## src/rtl/pulse_train_gen.sv

```systemverilog
// Pulse train generator: emits `count` pulses of high_len cycles high and low_len cycles low,
// followed by a one-cycle done strobe. The train can be aborted, and the reset is asynchronous.
module pulse_train_gen #(
    parameter int unsigned CW = 8
) (
    input  logic          clk,
    input  logic          reset,
    input  logic          start,
    input  logic [CW-1:0] high_len,
    input  logic [CW-1:0] low_len,
    input  logic [CW-1:0] count,
    input  logic          abort,
    output logic          pulse,
    output logic          busy,
    output logic          done,
    output logic [CW-1:0] pulses_sent
);

    typedef enum logic [1:0] {
        S_IDLE,
        S_HIGH,
        S_LOW,
        S_DONE
    } state_t;

    state_t        r_state;
    logic [CW-1:0] r_high_len;
    logic [CW-1:0] r_low_len;
    logic [CW-1:0] r_count;
    logic [CW-1:0] r_phase;
    logic [CW-1:0] r_sent;
    logic          r_pulse;
    logic          r_busy;
    logic          r_done;

    logic          w_params_ok;
    assign w_params_ok = (high_len != '0) && (low_len != '0) && (count != '0);

    // The phase counter counts down to 1, so a full-scale length never wraps.
    always_ff @(posedge clk or negedge reset) begin
        if (!reset) begin
            r_state    <= S_IDLE;
            r_high_len <= '0;
            r_low_len  <= '0;
            r_count    <= '0;
            r_phase    <= '0;
            r_sent     <= '0;
            r_pulse    <= 1'b0;
            r_busy     <= 1'b0;
            r_done     <= 1'b0;
        end else begin
            case (r_state)
                S_IDLE: begin
                    if (start && !abort) begin
                        r_sent <= '0;
                        if (w_params_ok) begin
                            r_high_len <= high_len;
                            r_low_len  <= low_len;
                            r_count    <= count;
                            r_phase    <= high_len;
                            r_pulse    <= 1'b1;
                            r_busy     <= 1'b1;
                            r_state    <= S_HIGH;
                        end else begin
                            r_done  <= 1'b1;
                            r_state <= S_DONE;
                        end
                    end
                end
                S_HIGH: begin
                    if (abort) begin
                        r_pulse <= 1'b0;
                        r_busy  <= 1'b0;
                        r_state <= S_IDLE;
                    end else if (r_phase == CW'(1)) begin
                        r_pulse <= 1'b0;
                        r_phase <= r_low_len;
                        r_sent  <= r_sent + CW'(1);
                        r_state <= S_LOW;
                    end else begin
                        r_phase <= r_phase - CW'(1);
                    end
                end
                S_LOW: begin
                    if (abort) begin
                        r_busy  <= 1'b0;
                        r_state <= S_IDLE;
                    end else if (r_phase == CW'(1)) begin
                        if (r_sent < r_count) begin
                            r_pulse <= 1'b1;
                            r_phase <= r_high_len;
                            r_state <= S_HIGH;
                        end else begin
                            r_busy  <= 1'b0;
                            r_done  <= 1'b1;
                            r_state <= S_DONE;
                        end
                    end else begin
                        r_phase <= r_phase - CW'(1);
                    end
                end
                S_DONE: begin
                    r_done  <= 1'b0;
                    r_state <= S_IDLE;
                end
                default: begin
                    r_pulse <= 1'b0;
                    r_busy  <= 1'b0;
                    r_done  <= 1'b0;
                    r_state <= S_IDLE;
                end
            endcase
        end
    end

    assign pulse       = r_pulse;
    assign busy        = r_busy;
    assign done        = r_done;
    assign pulses_sent = r_sent;

endmodule
```

## config.mk

```make
export PLATFORM = asap7
export DESIGN_NAME = pulse_train_gen
export DESIGN_NICKNAME = d
export VERILOG_FILES = /design/src/rtl/pulse_train_gen.sv
export SDC_FILE = /design/constraint.sdc
export NUM_CORES = 1
export LEC_CHECK = 0
export ABC_AREA = 1
export BUFFER_PORTS_ARGS = -buffer_cell BUFx2_ASAP7_75t_R
export CAP_MARGIN = 20
export CORE_AREA = 1.5 1.5 11.3 11.5
export CORNER = TC
export CTS_BUF_LIST = BUFx8_ASAP7_75t_R
export DETAILED_ROUTE_END_ITERATION = 10
export DIE_AREA = 0 0 12.8 13
export HOLD_SLACK_MARGIN = 6.0
export PLACE_DENSITY_LB_ADDON = 0.12
export SKIP_CTS_REPAIR_TIMING = 1
export SYNTH_ARGS = -nofsm -noshare
export SYNTH_HDL_FRONTEND = slang
export SYNTH_SLANG_ARGS = --single-unit
export TNS_END_PERCENT = 20
```

## constraint.sdc

```tcl
# times in ps, capacitances in fF
create_clock -name clk -period 290 [get_ports clk]
set_input_delay 43.5 -clock clk [delete_from_list [all_inputs] [get_ports clk]]
set_output_delay 43.5 -clock clk [all_outputs]
set_load 5 [all_outputs]
```

==> results.md, run 1 <==
* Clock tree from TritonCTS: done
* Number of core rows at 36
* Clock-pin slew reported for the worst setup and hold paths after clock tree synthesis at around 19 ps
* WHS Path Cells at 2
* Max-cap check violation count at 0
* Mean Syn Cell Area at about 0.13 sq um
* Cell area after technology mapping at 51.7 sq um
* Max-Slew Margin vs Limit at 36.1%
* Layout Cell Area excl Fill at a little over 60 sq um
* Detail Route M4 WL at approximately 90 um
* Final global-route overflow total at 0
* Floorplan die height at between 10 and 15 um
* Critical Path Fanout Max at 8
* Global-route wire length before repair at ~1600 um
* Fraction of the mapped netlist area in simple logic gates at between 30% and 40%
* Dominant combinational cell family by area after synthesis: simple AND/OR/NAND/NOR gates
* Die area at 166 sq um
* Total number of H-tree levels at 2
* Longest individual stage delay on the worst path at between 80 and 90 ps
* CTS Buffer Depth at 2
* Initial Util at 54.4%
* Post-synthesis xor/xnor area fraction at between 3 and 4%
* Antenna Diode Count at 0
* Data arrival time of the critical path at between 300 and 400 ps
* Total of warnings raised by yosys at 1
* Proportion of layout cells with a drive suffix above 1 at between 30 and 40%
* Start-to-end type of the worst setup path: reg -> reg
* Number of nets with antenna violations after detailed routing at 0
* Synth unique cells at 36
* Maximum ir drop on the vdd rail at 7.96 mV
* Remaining routing DRC violations at 0
* Origin of the worst setup path: r_state[0]
* Clock sinks at 45
* Drt first-iter violations at 42
* Cell count of the worst reg-to-reg path at 9
* Worst r2r src: r_state[0]
* Outcome: finished, final reports clean
* Pwr Density at approximately 22000 nW/um^2
* Required time of the worst setup path at 322 ps
* Adder-Cell Fraction of Synth Area at 0%
* Detail Route M3 WL at roughly 470 um
* Clock Skew at 3.30 ps
* Overall power after layout at between 1 and 1.5 mW
* Finished Core Util at 65.5%
* Overall routing resource usage at 7.29%
* Minimum clock period at between 200 and 300 ps
* Buffer type at the clock tree root: BUFx8
* Hold Violations, Final at 0
* Buffering stage count on the worst path with inverters included at 3
* Number of vias in the routed layout at 3604
* Core footprint at 95.0 sq um
* Fraction of the yosys area taken by sequential cells at approximately 33%
* Cell-by-cell listing of the critical path: INVx2, NAND2x2, AND2x4, INVx3, AO21x2, INVx2, NAND3x2, OAI21x1, NAND2x2
* Launching element type of the critical path: flip-flop
* WL/cell at roughly 1.6 um
* Final critical-path share of the clock period at 97.6%
* Complex-gate fraction of the synthesized area at ~22%
* Worst reg2reg path endpoint: r_phase[4]
* GP Congestion at between 0.5 and 0.6
* Hold WC Path Type: in -> reg
* Placed insts at approximately 560
* Unrepaired setup endpoints after global routing: yes
* Largest net degree at the start of global routing at 46
* Skew-Pair Late Insertion Delay at approximately 50 ps
* Cells after Synth at 385
* Final setup vio count at 0
* Num CTS Buffers at 5
* Final count of pins violating max slew at 0
* Buffers on Ports at 38
* Placement Cell Area at ~60 sq um
* Post-detailed-placement half-perimeter wirelength at around 760 um
* Via density per instance at between 6 and 7
* Logic depth of the worst setup path including buffers at 9
* Worst reg-to-reg setup slack at approximately 7.0 ps
* Number of non-filler instances in the completed layout at between 500 and 600
* Number of nets in the layout at 530
* Wl on M2 at 361 um
* Crit path max-delay cell type: DFFASRHQNx1
* Via count of the first global-routing pass at between 3000 and 4000
* Count of TritonRoute iterations in the first routing pass at 2
* Static leakage at 45.1 nW
* Family of cells with the greatest summed delay on the critical path: simple AND/OR/NAND/NOR gates
* IO Count at 39
* Worst setup path endpoint: r_phase[4]
* Flop and latch count out of synthesis at 45
* Worst slew pin tran at about 200 ps
* Fmax at ~3500 MHz
* Crit path capture type: flip-flop
* Final WL at 947 um
* Area growth syn-to-layout at 20.5%
* Die span in x at around 13 um
==> state kept, by name, summed over array words and instances, names as in the netlist <==
name / cells
busy: 1
done: 1
pulse: 1
pulses_sent: 8
r_count: 8
r_high_len: 8
r_low_len: 8
r_phase: 8
r_state: 2
==> synth_stat cells <==
cell type / instances / area (sq um)
NOR3x2: 1 / 0.292
INVx5: 1 / 0.102
AND4x1: 1 / 0.102
NAND3x1: 12 / 1.92
XOR2x2: 7 / 1.12
INVx2: 9 / 0.525
OR4x1: 1 / 0.102
INVx1: 31 / 1.36
DFFASRHQNx1: 45 / 17.1
OAI22x1: 7 / 1.02
BUFx6f: 4 / 0.583
XNOR2x2: 4 / 0.642
BUFx2: 5 / 0.365
AOI21x1: 18 / 2.10
NOR3x1: 3 / 0.481
OA211x2: 1 / 0.117
INVx3: 3 / 0.219
AND2x2: 10 / 0.875
INVx4: 1 / 0.0875
AND2x4: 2 / 0.292
AO21x1: 11 / 0.962
XOR2x1: 1 / 0.175
AND3x1: 5 / 0.437
OAI21x1: 29 / 3.38
NAND2x2: 14 / 2.04
NOR2x1: 47 / 4.11
NAND2x1: 66 / 5.77
OR3x1: 1 / 0.0875
OA21x2: 25 / 2.55
OA22x2: 1 / 0.146
TIEHIx1: 1 / 0.0437
NOR2x2: 2 / 0.292
AOI22x1: 8 / 1.17
AO21x2: 1 / 0.102
BUFx3: 5 / 0.437
NAND3x2: 2 / 0.583
==> area by class of cell <==
cell class	instances	area (sq um)
Inverter	45	2.29
Clock buffer	5	0.875
Clock inverter	3	0.219
Tap cell	72	2.10
Timing Repair Buffer	80	6.68
Fill cell	519	32.7
Tie cell	45	1.97
Multi-Input combinational cell	280	31.1
Sequential cell	45	17.1
==> how the worst min path moves through the flow <==
| stage | start | end | slack, ps |
|---|---|---|---|
| 5_1_grt | count[3] | r_count[3] | 16 |
| 6_report | count[1] | r_count[1] | 17 |
| 2_1_floorplan | reset | busy | 22 |
| 3_3_place_gp | busy | busy | 57 |
| 3_5_place_dp | busy | busy | 57 |
| 4_1_cts | count[5] | r_count[5] | 17 |
==> where the power goes <==
group	switching [mW]	total [mW]	internal, mW	leakage [nW]
registers	0.0810	0.374	0.293	7.98
logic	0.485	0.870	0.385	35.7
clock network	0.0665	0.130	0.0632	1.42
total	0.632	1.37	0.741	45.1
==> cells in the final DEF, fill, tap and decap left out, types with 2 or more instances in the layout <==
master,instances
INVx1,32
XNOR2x2,4
OAI21x1,29
NOR3x2,2
BUFx2,38
INVx5,2
NOR2x2,3
NAND2x2,14
AO21x1,11
NAND3x2,2
INVx3,4
BUFx3,38
OAI22x1,7
AOI21x1,18
AND2x4,2
XOR2x2,7
AND2x2,10
NAND3x1,12
OA21x2,25
NAND2x1,66
AND3x1,5
NOR2x1,46
NOR3x1,2
BUFx6f,4
BUFx8,5
DFFASRHQNx1,45
TIEHIx1,45
AOI22x1,8
INVx2,9
==> logic make-up after synthesis <==
family / after synthesis
AND/OR/NAND/NOR: 167
AO/OA/AOI/OAI: 101
buffers and inverters: 59
flip-flops: 45
XOR/XNOR: 12
other: 1
==> worst register-to-register path, stage delays in order (launching register included) <==
cell and delay, ps:
DFFASRHQNx1 81, INVx2 19, NAND2x2 18, AND2x4 26, INVx3 10, AO21x2 27, INVx2 13, NAND3x2 34
OAI21x1 24, NAND2x2 16
==> layer usage <==
metal,up-vias,share of wire (%),track usage [%]
M2,1996,38,16.8
M3,162,50,14.6
M5,0,2.2,1.52
M1,1423,-,-
M7,-,0,0
M4,23,9.6,2.45
M6,0,0,0
==> per-stage QoR <==
stage	hold WS (ps)	TNS (ps)	setup WS [ps]
5_1_grt	15.5	-1.30	-1.26
4_1_cts	17.3	-99.6	-13.0
3_3_place_gp	56.7	-45.9	-6.11
6_report	17.3	0	6.99
2_1_floorplan	22.3	-0.185	-0.185
3_5_place_dp	57.5	-98.1	-13.0
(Power assumes the default switching activity.)
==> inputs of run 2 (changes only) <==
--- a/config.mk
+++ b/config.mk
@@ -8,11 +8,11 @@
 export ABC_AREA = 1
 export BUFFER_PORTS_ARGS = -buffer_cell BUFx2_ASAP7_75t_R
 export CAP_MARGIN = 20
-export CORE_AREA = 1.5 1.5 11.3 11.5
+export CORE_AREA = 1 1 10.8 11
 export CORNER = TC
 export CTS_BUF_LIST = BUFx8_ASAP7_75t_R
 export DETAILED_ROUTE_END_ITERATION = 10
-export DIE_AREA = 0 0 12.8 13
+export DIE_AREA = 0 0 11.8 12
 export HOLD_SLACK_MARGIN = 6.0
 export PLACE_DENSITY_LB_ADDON = 0.12
 export SKIP_CTS_REPAIR_TIMING = 1
==> run 2 against run 1 <==
  * Total power increased by 1.3%
  * Sequential power decreased by 2%
  * First-iteration DRC count increased by 74%
  * Clock skew decreased by 0.26 ps
  * Worst hold slack got worse by 0.37 ps
  * Fmax increased by 0.13%
  * Die area decreased by 15%
  * Cell count increased by 0.52%
  * Critical endpoint unchanged
  * Largest cell class unchanged
  * Global-route usage increased by 1.0 points
==> results.md, run 2 (synthesized netlist as in run 1, its figures left out) <==
* Die area at between 100 and 150 sq um
* Origin of the worst setup path: r_state[1]
* Largest net degree at the start of global routing at 46
* Launching element type of the critical path: flip-flop
* Die span in x at between 10 and 15 um
* CTS Buffer Depth at 2
* Maximum ir drop on the vdd rail at ~8.8 mV
* Final-layout setup total negative slack at 0 ps
* Worst r2r src: r_state[1]
* Family of cells with the greatest summed delay on the critical path: simple AND/OR/NAND/NOR gates
* Post-detailed-placement half-perimeter wirelength at approximately 750 um
* Via count of the first global-routing pass at approximately 3400
* Clock sinks at 45
* Worst setup path endpoint: r_phase[4]
* Final global-route overflow total at 0
* Via density per instance at ~6
* Clock tree from TritonCTS: done
* Placement Cell Area at 60.3 sq um
* Drt first-iter violations at 73
* Overall power after layout at between 1 and 1.5 mW
* Final critical-path share of the clock period at between 90 and 100%
* Initial Util at a little over half
* Finished Core Util at 65.9%
* IO Count at 39
* Buffers on Ports at 38
* Critical Path Fanout Max at 8
* Buffering stage count on the worst path with inverters included at 4
* Logic depth of the worst setup path including buffers at 10
* Total area of multi-input combinational cells at between 30 and 40 sq um
* Most frequent cells in the layout: NAND2x1 (66), NOR2x1 (46), DFFASRHQNx1 (45), TIEHIx1 (45)
* Crit path capture type: flip-flop
* Static leakage at between 40 and 50 nW
* Crit path max-delay cell type: DFFASRHQNx1
* Max-cap check violation count at 0
* GP Congestion at around 0.53
* Pwr Density at between 20000 and 25000 nW/um^2
* Outcome: finished, final reports clean
* Worst slew pin tran at 215 ps
* Max-Slew Margin vs Limit at around 33%
* Clock-pin slew reported for the worst setup and hold paths after clock tree synthesis at between 15 and 20 ps
* Hold Violations, Final at 0
* Clock Skew at slightly above 3 ps
* Sequential cell area at 17.1 sq um
* Worst reg2reg path endpoint: r_phase[4]
* Num CTS Buffers at 5
* Total number of H-tree levels at 2
* Core footprint at 95.0 sq um
* Worst reg-to-reg setup slack at around 7.4 ps
* Number of nets with antenna violations after detailed routing at 0
* Cell-by-cell listing of the critical path: BUFx6f, INVx3, NAND2x2, AND2x4, INVx3, AO21x2, INVx2, NAND3x2, OAI21x1, NAND2x2
* Overall routing resource usage at 8.29%
* Required time of the worst setup path at 321 ps
* Data arrival time of the critical path at roughly 310 ps
* Minimum clock period at roughly 280 ps
* Skew-Pair Late Insertion Delay at around 50 ps
* Cell count of the worst reg-to-reg path at 10
* Fmax at around 3500 MHz
* Worst-case hold slack at approximately 17 ps
* Number of core rows at 36
* Count of TritonRoute iterations in the first routing pass at 2
* Hold WC Path Type: in -> reg
* WL/cell at approximately 1.6 um
* Global-route wire length before repair at roughly 1500 um
* Final WL at a little over 900 um
* Remaining routing DRC violations at 0
* Layout Cell Area excl Fill at ~63 sq um
* Floorplan die height at 12 um
* Antenna Diode Count at 0
* Longest individual stage delay on the worst path at slightly above 60 ps
* Final count of pins violating max slew at 0
* Most common cell after layout, fill and taps aside: NAND2x1
* Number of nets in the layout at roughly 530
* Final setup vio count at 0
* Count of fill cells added during filler insertion at roughly 530
* Number of vias in the routed layout at 3540
* Unrepaired setup endpoints after global routing: yes
* WHS Path Cells at 2
* Area growth syn-to-layout at 21.2%
* Buffer type at the clock tree root: BUFx8
* Start-to-end type of the worst setup path: reg -> reg
* Proportion of layout cells with a drive suffix above 1 at 34.8%
==> run 2: cell types whose count changed in the layout (fill, tap and decap cells not counted) <==
cell	before	now
NOR3x1	2	3
INVx1	32	31
INVx3	4	3
INVx5	2	1
INVx6	0	1
BUFx6f	4	7
INVx4	1	2
INVx2	9	10
NOR3x2	2	1
==> run 2: cell type report <==
class	instances	area share, %
clock buffers	5	1.40
clock inverters	3	0.419
inverters	45	3.66
multi-input cells	280	49.4
flip-flops and latches	45	27.2
well taps	72	3.35
tie cells	45	3.14
repair buffers	83	11.4
==> run 2: worst reg2reg max path: stages, from the launching register on <==
cell,delay (ps)
DFFASRHQNx1,62
BUFx6f,26
INVx3,11
NAND2x2,14
AND2x4,27
INVx3,10
AO21x2,28
INVx2,13
NAND3x2,34
OAI21x1,24
NAND2x2,15
==> run 2: report_power, final <==
part	total (mW)	leakage (nW)	internal (mW)	switching (mW)
clock	0.132	1.50	0.0641	0.0683
combinational	0.891	36.6	0.398	0.493
sequential	0.367	7.98	0.293	0.0740
total	1.39	46.1	0.755	0.636
==> run 2: layer usage <==
layer / GRT usage [%] / vias up / wire length (um)
M1: - / 1431 / -
M4: 2.37 / 19 / 67
M3: 17.0 / 141 / 473
M7: 0 / - / 0
M2: 19.7 / 1949 / 366
M6: 0 / 0 / 0
M5: 1.37 / 0 / 17
==> run 2: metrics by stage <==
stage	cells	setup WS, ps
CTS	567	-1.97
finish	578	7.37
global route	578	-0.673
global placement	559	3.30
detailed placement	559	-0.812
floorplan	429	-0.185
==> run 2: worst min-delay path by stage <==
stage                        start         end  slack (ps)
after floorplan              reset        busy          22
after global placement        busy        busy          57
after CTS                 count[5]  r_count[5]          18
after global routing      count[1]  r_count[1]          17
final                     count[5]  r_count[5]          17
after detailed placement      busy        busy          57
